$ cat src/rtl/uart_cmd_ctrl.sv
// uart_cmd_ctrl
// Sits between the UART receiver/transmitter and the 0..9999 counter.
// Received ASCII bytes are decoded into counter controls:
//   R/r toggles the run level, C/c pulses clear, Q/q requests a report.
// A report sends the count as four ASCII decimal digits, optionally
// followed by CR LF, one byte per transmitter busy period.
//
// Ports:
//   clk           system clock
//   rst           synchronous active-high reset
//   rx_data       received byte, valid with rx_done
//   rx_done       one-cycle strobe, byte received
//   tx_busy       transmitter busy flag
//   count_val     current counter value (binary)
//   tx_start      one-cycle strobe to the transmitter
//   tx_data       byte to transmit, held until the next byte is loaded
//   o_run         counter enable level
//   o_clear       one-cycle counter clear pulse
//   o_query_busy  high while a report is in progress
//
// state   | meaning
// --------+-----------------------------------------------------------
// IDLE    | no report running; a query starts one
// LOAD    | present byte[index] on tx_data, wait for transmitter idle
// START   | raise tx_start for one cycle
// WAIT_HI | wait for the transmitter to go busy
// WAIT_LO | wait for the transmitter to finish the byte
// NEXT    | advance index or finish the report

module uart_cmd_ctrl #(
    parameter int CNT_MAX     = 9999,
    parameter bit LINE_END_EN = 1'b1
) (
    input  logic        clk,
    input  logic        rst,
    input  logic [7:0]  rx_data,
    input  logic        rx_done,
    input  logic        tx_busy,
    input  logic [13:0] count_val,
    output logic        tx_start,
    output logic [7:0]  tx_data,
    output logic        o_run,
    output logic        o_clear,
    output logic        o_query_busy
);

    typedef enum logic [2:0] {
        S_IDLE,
        S_LOAD,
        S_START,
        S_WAIT_HI,
        S_WAIT_LO,
        S_NEXT
    } state_t;

    localparam logic [13:0] CNT_MAX_V = 14'(CNT_MAX);
    localparam logic [2:0]  LAST_IDX  = LINE_END_EN ? 3'd5 : 3'd3;

    state_t      state;
    logic [2:0]  idx;
    logic [7:0]  digit_q [0:3];

    logic        cmd_r;
    logic        cmd_c;
    logic        cmd_q;
    logic [13:0] snap_v;
    logic [3:0]  d_th;
    logic [3:0]  d_hu;
    logic [3:0]  d_te;
    logic [3:0]  d_on;
    logic [7:0]  cur_byte;

    assign cmd_r = rx_done && ((rx_data == 8'h52) || (rx_data == 8'h72));
    assign cmd_c = rx_done && ((rx_data == 8'h43) || (rx_data == 8'h63));
    assign cmd_q = rx_done && ((rx_data == 8'h51) || (rx_data == 8'h71));

    // Saturate before splitting so an over-range count reports as CNT_MAX.
    assign snap_v = (count_val > CNT_MAX_V) ? CNT_MAX_V : count_val;
    assign d_th   = 4'(snap_v / 14'd1000);
    assign d_hu   = 4'((snap_v / 14'd100) % 14'd10);
    assign d_te   = 4'((snap_v / 14'd10) % 14'd10);
    assign d_on   = 4'(snap_v % 14'd10);

    always_comb begin
        cur_byte = 8'h00;
        case (idx)
            3'd0, 3'd1, 3'd2, 3'd3: cur_byte = digit_q[idx[1:0]];
            3'd4:                   cur_byte = 8'h0D;
            3'd5:                   cur_byte = 8'h0A;
            default:                cur_byte = 8'h00;
        endcase
    end

    always_ff @(posedge clk) begin
        if (rst) begin
            state        <= S_IDLE;
            idx          <= 3'd0;
            tx_start     <= 1'b0;
            tx_data      <= 8'h00;
            o_run        <= 1'b0;
            o_clear      <= 1'b0;
            o_query_busy <= 1'b0;
            for (int i = 0; i < 4; i++) digit_q[i] <= 8'h30;
        end else begin
            tx_start <= 1'b0;
            o_clear  <= 1'b0;

            // Run/clear are honoured in every state, including mid-report.
            if (cmd_r) o_run   <= ~o_run;
            if (cmd_c) o_clear <= 1'b1;

            case (state)
                S_IDLE: begin
                    if (cmd_q) begin
                        digit_q[0]   <= 8'h30 + {4'h0, d_th};
                        digit_q[1]   <= 8'h30 + {4'h0, d_hu};
                        digit_q[2]   <= 8'h30 + {4'h0, d_te};
                        digit_q[3]   <= 8'h30 + {4'h0, d_on};
                        idx          <= 3'd0;
                        o_query_busy <= 1'b1;
                        state        <= S_LOAD;
                    end
                end
                S_LOAD: begin
                    tx_data <= cur_byte;
                    if (!tx_busy) state <= S_START;
                end
                S_START: begin
                    // Re-check busy so a start can never overlap a busy transmitter.
                    if (!tx_busy) begin
                        tx_start <= 1'b1;
                        state    <= S_WAIT_HI;
                    end else begin
                        state <= S_LOAD;
                    end
                end
                S_WAIT_HI: begin
                    if (tx_busy) state <= S_WAIT_LO;
                end
                S_WAIT_LO: begin
                    if (!tx_busy) state <= S_NEXT;
                end
                S_NEXT: begin
                    if (idx == LAST_IDX) begin
                        o_query_busy <= 1'b0;
                        state        <= S_IDLE;
                    end else begin
                        idx   <= idx + 3'd1;
                        state <= S_LOAD;
                    end
                end
                default: state <= S_IDLE;
            endcase
        end
    end

endmodule

$ cat config.mk
export PLATFORM = ihp-sg13g2
export DESIGN_NAME = uart_cmd_ctrl
export DESIGN_NICKNAME = d
export VERILOG_FILES = /design/src/rtl/uart_cmd_ctrl.sv
export SDC_FILE = /design/constraint.sdc
export NUM_CORES = 1
export LEC_CHECK = 0
export ABC_AREA = 1
export BUFFER_PORTS_ARGS = -buffer_cell sg13g2_buf_2
export CAP_MARGIN = 25
export CORE_MARGIN = 24
export CORE_UTILIZATION = 50
export CTS_BUF_LIST = sg13g2_buf_4
export DETAILED_ROUTE_END_ITERATION = 16
export PLACE_DENSITY = 0.76
export SLEW_MARGIN = 20
export SYNTH_ARGS = -nofsm -noshare
export SYNTH_HDL_FRONTEND = slang
export SYNTH_SLANG_ARGS = --single-unit
$ cat constraint.sdc
create_clock -name clk -period 4.6 [get_ports clk]
set_input_delay 0.46 -clock clk [delete_from_list [all_inputs] [get_ports clk]]
set_output_delay 0.46 -clock clk [all_outputs]
set_load 0.02 [all_outputs]
# Word-level counts from Yosys, hierarchy flattened
# Memory sizes are Yosys's and may differ from the RTL's. A register that Yosys moved wholly into a read port is not among the register bits.
# Index checks and enable logic that the tools add are counted.
# W data, S select, Z words.
[word_totals]
in_bits = 26
latchBits = 0
memories = 1
rom_bits = 0
regBits = 18
elab_cells = 91
ram_bits = 28
output_inout_bits = 12
[op_classes]
eq_ne = 22
mux = 29
n_reduce_logical = 14
add_sub_neg = 5
mul = 0
n_shift = 0
bitwise = 6
n_div = 6
magnitude_cmp = 1
[mem_list]
columns = ["memory", "words", "width", "read_ports", "rd_clocked_by_memory_dff", "write_ports", "line_no", "rtl"]
rows = [
  ["digit_q", 4, 7, 1, 1, 4, "61", "logic [7:0] digit_q [0:3];"],
]
[ops]
columns = ["cell", "count"]
rows = [
  ["$eq A8 B7 Y1 const B", 6],
  ["$mod A14 B4 Y14 const B", 3],
  ["$add A6 B4 Y7 const A", 4],
  ["$mux W7", 4],
  ["$pmux W8 S3", 1],
  ["$mux W3", 6],
  ["$pmux W3 S6", 1],
  ["$div A14 B10 Y14 const B", 1],
  ["$div A14 B4 Y14 const B", 1],
  ["$div A14 B7 Y14 const B", 1],
  ["$gt A14 B14 Y1 const B", 1],
  ["$mux W14", 1],
  ["$eq A3 B2 Y1 const B", 4],
  ["$eq A3 B3 Y1 const B", 4],
  ["$ne A2 B2 Y1 const B", 6],
  ["$mux W1", 11],
  ["$eq A3 B1 Y1 const B", 2],
  ["$logic_not A3 Y1", 2],
  ["$mux W2", 3],
  ["$pmux W3 S2", 1],
  ["$reduce_and A3 Y1", 2],
  ["$or A1 B1 Y1", 4],
  ["$reduce_and A4 Y1", 1],
  ["$reduce_or A4 Y1", 1],
  ["other kinds (7)", 12],
]

# Depth between registers and ports, before layout
# Gate-level depths: netlist of run 1.
[depth]
word_depth = 8
ltp_mapped = 64
ltp_nobuf = 64

# Worst setup path after synthesis of run 1
# No wires, ideal clock.
[synth_path]
path_type = "input-to-reg"
start = "input port count_val[7]"
end = "memory digit_q[2][2] (netlist name)"
n_path_buf = 0
t_arrival_ns = 4.146
slack_ns = 0.337
t_required_ns = 4.483
setup_ns = 0.117
path_stages = 57
path_cell_list = "nor2_2 > nand2_1 > nand2_2 > nand2_2 > nand2_2 > nand3_1 > nand2_1 > nand2_2 > nand2_2 > nand3_1 > nand2_2 > nand2_2 > nand2_2 > nand3_1 > nand2_2 > nand3_1 > nand2_2 > nand3_1 > [... 21 more ...] > nand2_2 > nand2_2 > nand2_2 > nand2_2 > nand3_1 > nand3_1 > nand3_1 > nand2_2 > nand2_2 > nand2_2 > nand3_1 > nand2_2 > nand2_2 > nand2_2 > nand2_2 > nand2_1 > nand2_2 > nand2_2"
[synth_lines]
columns = ["item", "line_no", "rtl"]
rows = [
  ["start, declared", "39", "input logic [13:0] count_val,"],
  ["end, declared", "61", ""],
]

==> flow_metrics.py, run 1 <==
metrics = {
    "drt": {
        "drt-wirelength-per-cell_um": 16.01,
        "drt_wl_total_um": 10070,
        "num_vias": 3205,
        "drtAntennaViolNets": 0,
        "first_iter_violations": 143,
        "drc": 0,
        "drt_pass1_iterations": 4,
        "via_per_inst": 5.095,
    },
    "sta": {
        "setup_ws_ns": -0.03622,
        "tightestPinTransition_ns": 0.2178,
        "fin_crit_ns": 4.636,
        "finalClockSkew_ns": 0.005207,
        "drv_fanout": 0,
        "finalHoldViolations": 0,
        "period_share": 1.008,
        "finalSetupViolations": 5,
        "rsz0062_at_grt": "yes",
        "slew_headroom": 0.9131,
        "finalSetupTns_ns": -0.08682,
        "fmax_mhz": 215.7,
        "drv_slew": 0,
    },
    "setup_path": {
        "cp.buffers_inverters": 6,
        "r2r-end": "digit_q[3][2]$_SDFFCE_PN0P_",
        "startpoint_type": "input pin",
        "crit_type": "in -> reg",
        "crit_arrival_ns": 4.74,
        "crit_family": "simple AND/OR/NAND/NOR gates",
        "endpoint": "digit_q[2][2]$_SDFFCE_PN0P_",
        "crit_top_cell": "nand2_2",
        "crit_path_start": "count_val[4]",
        "critPathMaxStageDelay_ns": 0.17,
        "rr_startpoint": "state[0]$_SDFFE_PP0P_",
        "rr_worst_depth": 9,
        "endpoint_kind": "register",
        "cp.depth": 57,
        "worstPathRequired_ns": 4.70,
        "r2r_setup_slack_ns": 3.05,
        "path_max_fanout": 5,
        "crit_slowest_cell": "nand3_1",
    },
    "floorplanning": {
        "core_um2": 10100,
        "die_w_um": 150.8,
        "chipHeight_um": 150.8,
        "fp-row-count": 26,
        "io_pins": 38,
        "start_util": 0.5234,
        "tapCellCount": 0,
        "die_area_um2": 22740,
    },
    "power_and_ir_drop": {
        "power.internal_mw": 1.101,
        "p_total_mw": 2.017,
        "p_comb_frac": 0.708,
        "leakagePower_nw": 235.8,
        "switchingPower_uw": 916.2,
        "power-per-cell-area_nw_per_um2": 298.4,
        "seqPwrFrac": 0.220,
        "clkPwrFrac": 0.072,
        "peakVddDrop_mv": 8.259,
        "p_sw_frac": 0.4542,
    },
    "yosys": {
        "synth_seq_area_share": 0.3060,
        "ys.flop_type": "dfrbpq_1",
        "ys_types": 31,
        "synth-seq-cells": 33,
        "ys.warnings.count": 1,
        "synth_comb_area_leader": "simple AND/OR/NAND/NOR gates",
        "synth_compound_area_frac": 0.1580,
        "synth_xor_area_frac": 0.03297,
        "syn_area_per_cell_um2": 11.41,
        "netlist_instances": 463,
        "muxShareOfSynthArea": 0,
        "netlist_area_um2": 5284,
        "synth-simple-area-share": 0.4162,
    },
    "clock_network": {
        "clkSinkCount": 33,
        "htreeDepth": 3,
        "cts_buffers": 9,
        "clk_latency_ns": 0.21,
        "cts_tree": "built",
        "cts_hold_buf": 0,
        "cts_buffer_depth": 2,
        "path_clk_slew_ns": 0.04,
        "cts-root-buf": "buf_4",
    },
    "grt": {
        "grt_pass1_vias": 3044,
        "antenna_found_initial": 0,
        "grt_pass1_wl_um": 16200,
        "grt_util_all_layers": 0.06026,
        "grt-ovfl-total": 0,
        "grt_max_degree": 9,
    },
    "place": {
        "gp_congestion": 0.5447,
        "io_buffers": 34,
        "dp_hpwl_um": 8124,
    },
    "worst_hold_path": {
        "min-delay-path-class": "reg -> reg",
    },
    "outcome": {
        "failed_checks": "negative setup slack",
        "status": "finished with violations",
    },
    "run": {
        "cap_violations": 0,
    },
    "final_layout": {
        "final_core_util": 0.6697,
        "antenna_cells": 0,
        "nets": 650,
        "syn_to_final_growth_pct": 27.95,
        "drive_gt1_frac": 0.2003,
    },
}
-- layout make-up --
type | instances | area, um2
fillers | 575 | 3335
multi-input cells | 352 | 3290
flip-flops and latches | 33 | 1617
repair buffers | 126 | 1060
inverters | 67 | 372.0
tie cells | 35 | 254.0
clock buffers | 9 | 130.6
clock inverters | 7 | 38.10
-- worst reg2reg max path, stage delays in order, from the launching register on --
cell and delay [ns]:
dfrbpq_1 0.18, inv_1 0.08, nand2_1 0.12, nor2_1 0.10, nand2b_1 0.13, nor2_1 0.20, buf_1 0.20, buf_1 0.17
nor2b_1 0.16, a21o_1 0.09
-- cells in the mapped netlist, drive strengths merged (5+ instances only) --
cell type  instances  area [um2]
nor2              37       286.7
a21o               7       88.91
nand2            133        1136
xor2               5       72.58
nand2b            14       127.0
nand3             38       344.7
nor3               6       54.43
dfrbpq            33        1617
xnor2              7       101.6
or2                5       45.36
a21oi             34       319.3
nor2b              7       63.50
buf                9       74.39
o21ai             43       390.1
inv               67       370.1
nand4              5       54.43
-- metal layers --
| metal | global-route usage | vias to the layer above | share of wire | routed length, um |
|---|---|---|---|---|
| Metal1 | - | 1808 | - | - |
| Metal2 | 0.1571 | 1339 | 0.57 | 5784 |
| Metal4 | 0 | 0 | 0.025 | 249 |
| Metal3 | 0.09160 | 58 | 0.40 | 4037 |
| Metal5 | 0 | - | 0 | 0 |
-- registers in the layout (all words and copies together) (netlist names), named ones only --
signal,count
idx,3
o_run,1
tx_data,5
state,3
o_query_busy,1
digit_q,16
tx_start,1
o_clear,1
-- cells by family (layout without fill, tap and decap cells) --
family | Yosys count | count (layout)
other | 2 | 35
and+or+nand+nor | 253 | 253
DFF | 33 | 33
AOI/OAI and AO/OA | 87 | 87
buffers and inverters | 76 | 209
xor gates and xnor gates | 12 | 12
-- how the worst min path moves through the flow --
stage | from | end | cells after the start
final | digit_q[2][3]$_SDFFCE_PN0P_ | digit_q[2][3]$_SDFFCE_PN0P_ | 2
after detailed placement | digit_q[0][0]$_SDFFCE_PN0P_ | digit_q[0][0]$_SDFFCE_PN0P_ | 2
after global placement | digit_q[2][2]$_SDFFCE_PN0P_ | digit_q[2][2]$_SDFFCE_PN0P_ | 2
after CTS | digit_q[0][0]$_SDFFCE_PN0P_ | digit_q[0][0]$_SDFFCE_PN0P_ | 2
after floorplan | digit_q[2][3]$_SDFFCE_PN0P_ | digit_q[2][3]$_SDFFCE_PN0P_ | 2
after global routing | digit_q[2][2]$_SDFFCE_PN0P_ | digit_q[2][2]$_SDFFCE_PN0P_ | 2
-- power groups by stage --
stage	clock (mW)	sequential, mW	combinational (mW)
global placement	0	0.448	1.18
CTS	0.149	0.445	1.23
detailed placement	0	0.449	1.22
finish	0.144	0.444	1.43
global route	0.164	0.446	1.59
floorplan	0	0.456	0.848
-- metrics by stage --
step,hold slack [ns],setup WS (ns),std cells,instance area (um2)
floorplan,0.2693,0.3371,496,5523
global placement,0.2915,-0.007951,586,6231
detailed placement,0.2928,-0.1867,586,6231
CTS,0.3048,0.03128,602,6399
global route,0.3228,-0.4981,629,6760
finish,0.2994,-0.03622,629,6760
-- cells in the final DEF, fill, tap and decap left out, types with 31 or more instances in the layout --
| cell | count |
|---|---|
| buf_1 | 90 |
| buf_2 | 32 |
| o21ai_1 | 43 |
| inv_1 | 70 |
| dfrbpq_1 | 33 |
| nand3_1 | 38 |
| tiehi | 33 |
| nand2_1 | 68 |
| nand2_2 | 65 |
| a21oi_1 | 31 |
-- what timing repair did --
action                     4_1_cts  5_1_grt
resized for setup                0       29
setup endpoints to repair        0        9
setup buffers                    0       28
No activity file was read; power rests on OpenSTA's default activity.
==> run 2: changes to the inputs <==
==> constraint.sdc (replaced) <==
create_clock -name clk -period 5.55 [get_ports clk]
set_input_delay 0.555 -clock clk [delete_from_list [all_inputs] [get_ports clk]]
set_output_delay 0.555 -clock clk [all_outputs]
set_load 0.02 [all_outputs]
==> run 2 against run 1 <==
  * The flow now finishes without violations
  * Sequential power decreased by 17%
  * Via count decreased by 11%
  * Cell area decreased by 12%
  * Critical path type unchanged
  * Critical endpoint is now digit_q[2][1]$_SDFFCE_PN0P_
  * Largest power group unchanged
  * Highest routed layer unchanged
==> flow_metrics.py, run 2 (synthesis results as in run 1) <==
metrics = {
    "outcome": {
        "status": "complete, no violations",
    },
    "sta": {
        "fmax_mhz": 204.3,
        "slew_headroom": 0.9137,
        "rsz0062_at_grt": "no",
        "whs_ns": 0.2966,
        "period_share": 0.8820,
        "finalHoldViolations": 0,
        "tightestPinTransition_ns": 0.2163,
        "finalSetupViolations": 0,
        "drv_fanout": 0,
        "finalClockSkew_ns": 0.003207,
        "finalSetupTns_ns": 0,
        "drv_slew": 0,
        "fin_crit_ns": 4.895,
        "setup_ws_ns": 0.6548,
    },
    "setup_path": {
        "startpoint_type": "input pin",
        "path_max_fanout": 8,
        "crit_top_cell": "nand2_2",
        "endpoint_kind": "register",
        "worstPathRequired_ns": 5.64,
        "crit_type": "in -> reg",
        "crit_slowest_cell": "nand3_1",
        "crit_arrival_ns": 4.98,
        "critPathMaxStageDelay_ns": 0.18,
    },
    "final_layout": {
        "design_area_um2": 5964,
        "antenna_cells": 0,
        "largestRegisters": "digit_q (16), tx_data (5)",
        "layout_common_cells": "nand2_1, inv_1, nand2_2",
        "largest_reg_flops": 16,
        "layout_commonest_cell": "nand2_1",
        "largest_register": "digit_q",
        "nets": 563,
        "syn_to_final_growth_pct": 12.88,
        "drive_gt1_frac": 0.1882,
    },
    "floorplanning": {
        "start_util": 0.5234,
        "fp-row-count": 26,
        "tapCellCount": 0,
        "chipHeight_um": 150.8,
        "die_area_um2": 22740,
        "die_w_um": 150.8,
        "core_um2": 10100,
        "io_pins": 38,
    },
    "place": {
        "dpl_cell_area_um2": 5793,
        "io_buffers": 34,
        "gp_congestion": 0.5427,
        "dp_hpwl_um": 7591,
        "pre_cts_slack_ns": 0.3784,
    },
    "run": {
        "cap_violations": 0,
    },
    "clock_network": {
        "cts_buffers": 9,
        "cts-root-buf": "buf_4",
        "clk_latency_ns": 0.22,
        "cts_tree": "built",
        "path_clk_slew_ns": 0.04,
        "cts_buffer_depth": 2,
        "clkSinkCount": 33,
        "cts_hold_buf": 0,
        "postCtsSetupBuffers": 0,
        "htreeDepth": 3,
    },
    "drt": {
        "drc": 0,
        "drt-wirelength-per-cell_um": 16.70,
        "dr_wl_metal4_um": 188,
        "num_vias": 2841,
        "drt_pass1_iterations": 4,
        "first_iter_violations": 142,
        "wl_metal3_um": 3859,
        "via_per_inst": 5.242,
        "drt_wl_total_um": 9050,
        "wl_metal2_um": 5001,
        "drtAntennaViolNets": 0,
    },
    "power_and_ir_drop": {
        "p_total_mw": 1.341,
        "peakVddDrop_mv": 5.743,
        "power-per-cell-area_nw_per_um2": 224.8,
        "leakagePower_nw": 274.1,
    },
    "worst_hold_path": {
        "min-delay-path-class": "reg -> reg",
    },
    "grt": {
        "grt_pass1_wl_um": 15320,
        "grt_pass1_vias": 2862,
        "antenna_found_initial": 0,
        "grt-ovfl-total": 0,
        "grt_util_all_layers": 0.05752,
        "grt_max_degree": 9,
    },
}
==> run 2: area by class of cell <==
cell class | instances | area [um2]
clock buffer | 9 | 130.6
clock inverter | 7 | 38.10
fill | 621 | 4131
inverter | 67 | 372.0
multi-input combinational | 352 | 3208
sequential | 33 | 1617
tie | 35 | 254.0
timing repair buffer | 39 | 344.7
==> run 2: repair_timing <==
action / in CTS / in global routing
gates resized for setup: 0 / 1
endpoints found under the hold margin: 0 / 0
endpoints found under the setup margin: 0 / 2
==> run 2: worst max-delay path: cells and delay by family <==
kind,cells,cell delay (ns)
buf+inv,1,0.07
simple gates,51,3.90
xor+xnor,2,0.29
compound gates,2,0.13
==> run 2: worst paths after layout <==
path	from	to	slack, ns	cells past startpoint
hold reg to reg	digit_q[2][3]$_SDFFCE_PN0P_	digit_q[2][3]$_SDFFCE_PN0P_	0.30	2
setup / recovery	count_val[5]	digit_q[2][1]$_SDFFCE_PN0P_	0.65	56
setup reg to reg	state[0]$_SDFFE_PP0P_	digit_q[3][2]$_SDFFCE_PN0P_	4.05	9
hold / removal	digit_q[2][3]$_SDFFCE_PN0P_	digit_q[2][3]$_SDFFCE_PN0P_	0.30	2
==> run 2: metal layers <==
metal,up-vias,part of all wire,global-route usage
Metal1,1633,-,-
Metal2,1181,0.55,0.1439
Metal3,27,0.43,0.09207
Metal4,0,0.021,0
Metal5,-,0,0
==> run 2: power by group <==
part | switching, mW | total [mW] | internal [mW]
clock | 0.0585 | 0.122 | 0.0631
sequential | 0.0108 | 0.368 | 0.358
combinational | 0.554 | 0.850 | 0.297
==> run 2: metrics by stage <==
| stage | utilization | cells |
|---|---|---|
| 2_1_floorplan | - | 496 |
| 3_3_place_gp | 0.5739 | 526 |
| 3_5_place_dp | 0.5739 | 526 |
| 4_1_cts | 0.5906 | 542 |
| 5_1_grt | 0.5908 | 542 |
| 6_report | 0.5908 | 542 |
==> run 3: changes to the inputs <==
--- a/config.mk
+++ b/config.mk
@@ -7,12 +7,12 @@
 export LEC_CHECK = 0
 export ABC_AREA = 1
 export BUFFER_PORTS_ARGS = -buffer_cell sg13g2_buf_2
-export CAP_MARGIN = 25
+export CAP_MARGIN = 15
 export CORE_MARGIN = 24
 export CORE_UTILIZATION = 50
 export CTS_BUF_LIST = sg13g2_buf_4
 export DETAILED_ROUTE_END_ITERATION = 16
-export PLACE_DENSITY = 0.76
+export PLACE_DENSITY_LB_ADDON = 0.12
 export SLEW_MARGIN = 20
 export SYNTH_ARGS = -nofsm -noshare
 export SYNTH_HDL_FRONTEND = slang
==> run 3 against run 2 <==
  * Total power grew 0.82%
  * Register-to-register slack gained 0.02 ns
  * Worst setup slack lost 0.025 ns
  * Critical path depth up 1
  * First-iteration DRC count up 44%
  * Clock power hardly changed
  * Non-clock buffer count increased by 2
  * Count of clock-buffer cells in the layout unchanged
==> flow_metrics.py, run 3 (synthesis results as in run 1) <==
metrics = {
    "outcome": {
        "status": "complete, no violations",
    },
    "drt": {
        "drt-wirelength-per-cell_um": 17.26,
        "first_iter_violations": 204,
        "drt_wl_total_um": 9388,
        "num_vias": 2905,
        "drtAntennaViolNets": 0,
        "via_per_inst": 5.340,
        "drc": 0,
        "drt_pass1_iterations": 4,
    },
    "final_layout": {
        "layout_common_cells": "nand2_1, inv_1, nand2_2",
        "final_core_util": 0.5927,
        "fillers": 599,
        "syn_to_final_growth_pct": 13.26,
        "design_area_um2": 5984,
        "largestRegisters": "digit_q (16), tx_data (5)",
        "drive_gt1_frac": 0.1875,
        "nets": 565,
        "largest_reg_flops": 16,
        "largest_register": "digit_q",
        "layout_commonest_cell": "nand2_1",
        "antenna_cells": 0,
    },
    "power_and_ir_drop": {
        "power-per-cell-area_nw_per_um2": 225.9,
        "p_sw_frac": 0.4661,
        "peakVddDrop_mv": 6.943,
        "power.internal_uw": 721.3,
        "seqPwrFrac": 0.272,
        "p_comb_frac": 0.637,
        "leakagePower_nw": 276.5,
        "switchingPower_uw": 630.0,
        "clkPwrFrac": 0.090,
    },
    "clock_network": {
        "htreeDepth": 3,
        "path_clk_slew_ns": 0.04,
        "cts_buffers": 9,
        "cts_hold_buf": 0,
        "cts_buffer_depth": 2,
        "cts_tree": "built",
        "ctsResizeCount": 0,
        "clkSinkCount": 33,
        "cts-root-buf": "buf_4",
        "postCtsSetupBuffers": 0,
        "clk_latency_ns": 0.22,
    },
    "floorplanning": {
        "fp-row-count": 26,
        "die_area_um2": 22740,
        "start_util": 0.5234,
        "io_pins": 38,
        "tapCellCount": 0,
        "chipHeight_um": 150.8,
        "die_w_um": 150.8,
        "core_um2": 10100,
    },
    "sta": {
        "fin_crit_ns": 4.920,
        "slew_headroom": 0.9229,
        "period_share": 0.8865,
        "fmax_mhz": 203.2,
        "finalClockSkew_ns": 0.003107,
        "finalHoldViolations": 0,
        "finalSetupViolations": 0,
        "drv_fanout": 0,
        "tightestPinTransition_ns": 0.1934,
        "drv_slew": 0,
    },
    "grt": {
        "grt_max_degree": 9,
        "grt_util_all_layers": 0.05802,
        "metal4_usage": 0,
        "grt-ovfl-total": 0,
        "top_usage_layer": "Metal2",
        "use_metal2": 0.1427,
        "antenna_found_initial": 0,
        "grt_pass1_vias": 2847,
        "grt_pass1_wl_um": 15160,
        "grtUsagemetal3": 0.09476,
    },
    "setup_path": {
        "crit_slowest_cell": "inv_1",
        "crit_top_cell": "nand2_2",
        "rr_startpoint": "state[1]$_SDFFE_PP0P_",
        "crit_type": "in -> reg",
        "startpoint_type": "input pin",
        "worstPathRequired_ns": 5.64,
        "critPathMaxStageDelay_ns": 0.16,
        "path_max_fanout": 8,
        "crit_path_start": "count_val[5]",
        "crit_arrival_ns": 5.01,
        "endpoint_kind": "register",
    },
    "place": {
        "dpl_cell_area_um2": 5793,
        "dp_hpwl_um": 7790,
        "io_buffers": 34,
        "gp_congestion": 0.5543,
    },
    "worst_hold_path": {
        "min-delay-path-class": "reg -> reg",
        "hold_path.startpoint": "digit_q[2][3]$_SDFFCE_PN0P_",
    },
    "run": {
        "cap_violations": 0,
    },
}
==> run 3: final timing paths <==
check,depth (start not counted),end,slack [ns]
max,57,digit_q[2][1]$_SDFFCE_PN0P_,0.63
min reg2reg,2,digit_q[2][3]$_SDFFCE_PN0P_,0.30
min,2,digit_q[2][3]$_SDFFCE_PN0P_,0.30
max reg2reg,9,digit_q[3][2]$_SDFFCE_PN0P_,4.07
==> run 3: final cells by class <==
cell class | instances | area [um2] | share of cell area
Timing Repair Buffer | 41 | 366.5 | 0.06125
Tie cell | 35 | 254.0 | 0.04245
Sequential cell | 33 | 1617 | 0.2702
Clock buffer | 9 | 130.6 | 0.02183
Clock inverter | 7 | 38.10 | 0.006367
Inverter | 67 | 370.1 | 0.06186
Multi-Input combinational cell | 352 | 3208 | 0.5361
==> run 3: power by group through the flow <==
stage | clock network, mW | logic (mW) | registers, mW
6_report | 0.122 | 0.861 | 0.368
5_1_grt | 0.137 | 0.982 | 0.370
4_1_cts | 0.125 | 0.853 | 0.368
3_5_place_dp | 0 | 0.849 | 0.372
3_3_place_gp | 0 | 0.825 | 0.372
2_1_floorplan | 0 | 0.703 | 0.378
==> run 3: worst max-delay path, delay by kind of cell <==
family                 cells  cell delay (ns)
AO/OA/AOI/OAI              1             0.05
AND/OR/NAND/NOR           52             3.98
buffers and inverters      4             0.40
==> run 3: routing by layer <==
| layer | wire (um) | part of all wire |
|---|---|---|
| Metal5 | 0 | 0 |
| Metal3 | 4109 | 0.44 |
| Metal2 | 5080 | 0.54 |
| Metal4 | 197 | 0.021 |
==> run 3: metrics by stage <==
step           power [mW]  hold WS, ns  setup slack, ns  cells   TNS, ns
2_1_floorplan       1.080       0.2693            1.192    496         0
3_3_place_gp        1.196       0.2915           0.4877    526         0
3_5_place_dp        1.221       0.2895           0.4065    526         0
4_1_cts             1.346       0.3011           0.6286    542         0
5_1_grt             1.490       0.3168         -0.01682    544  -0.01682
6_report            1.352       0.3034           0.6297    544         0
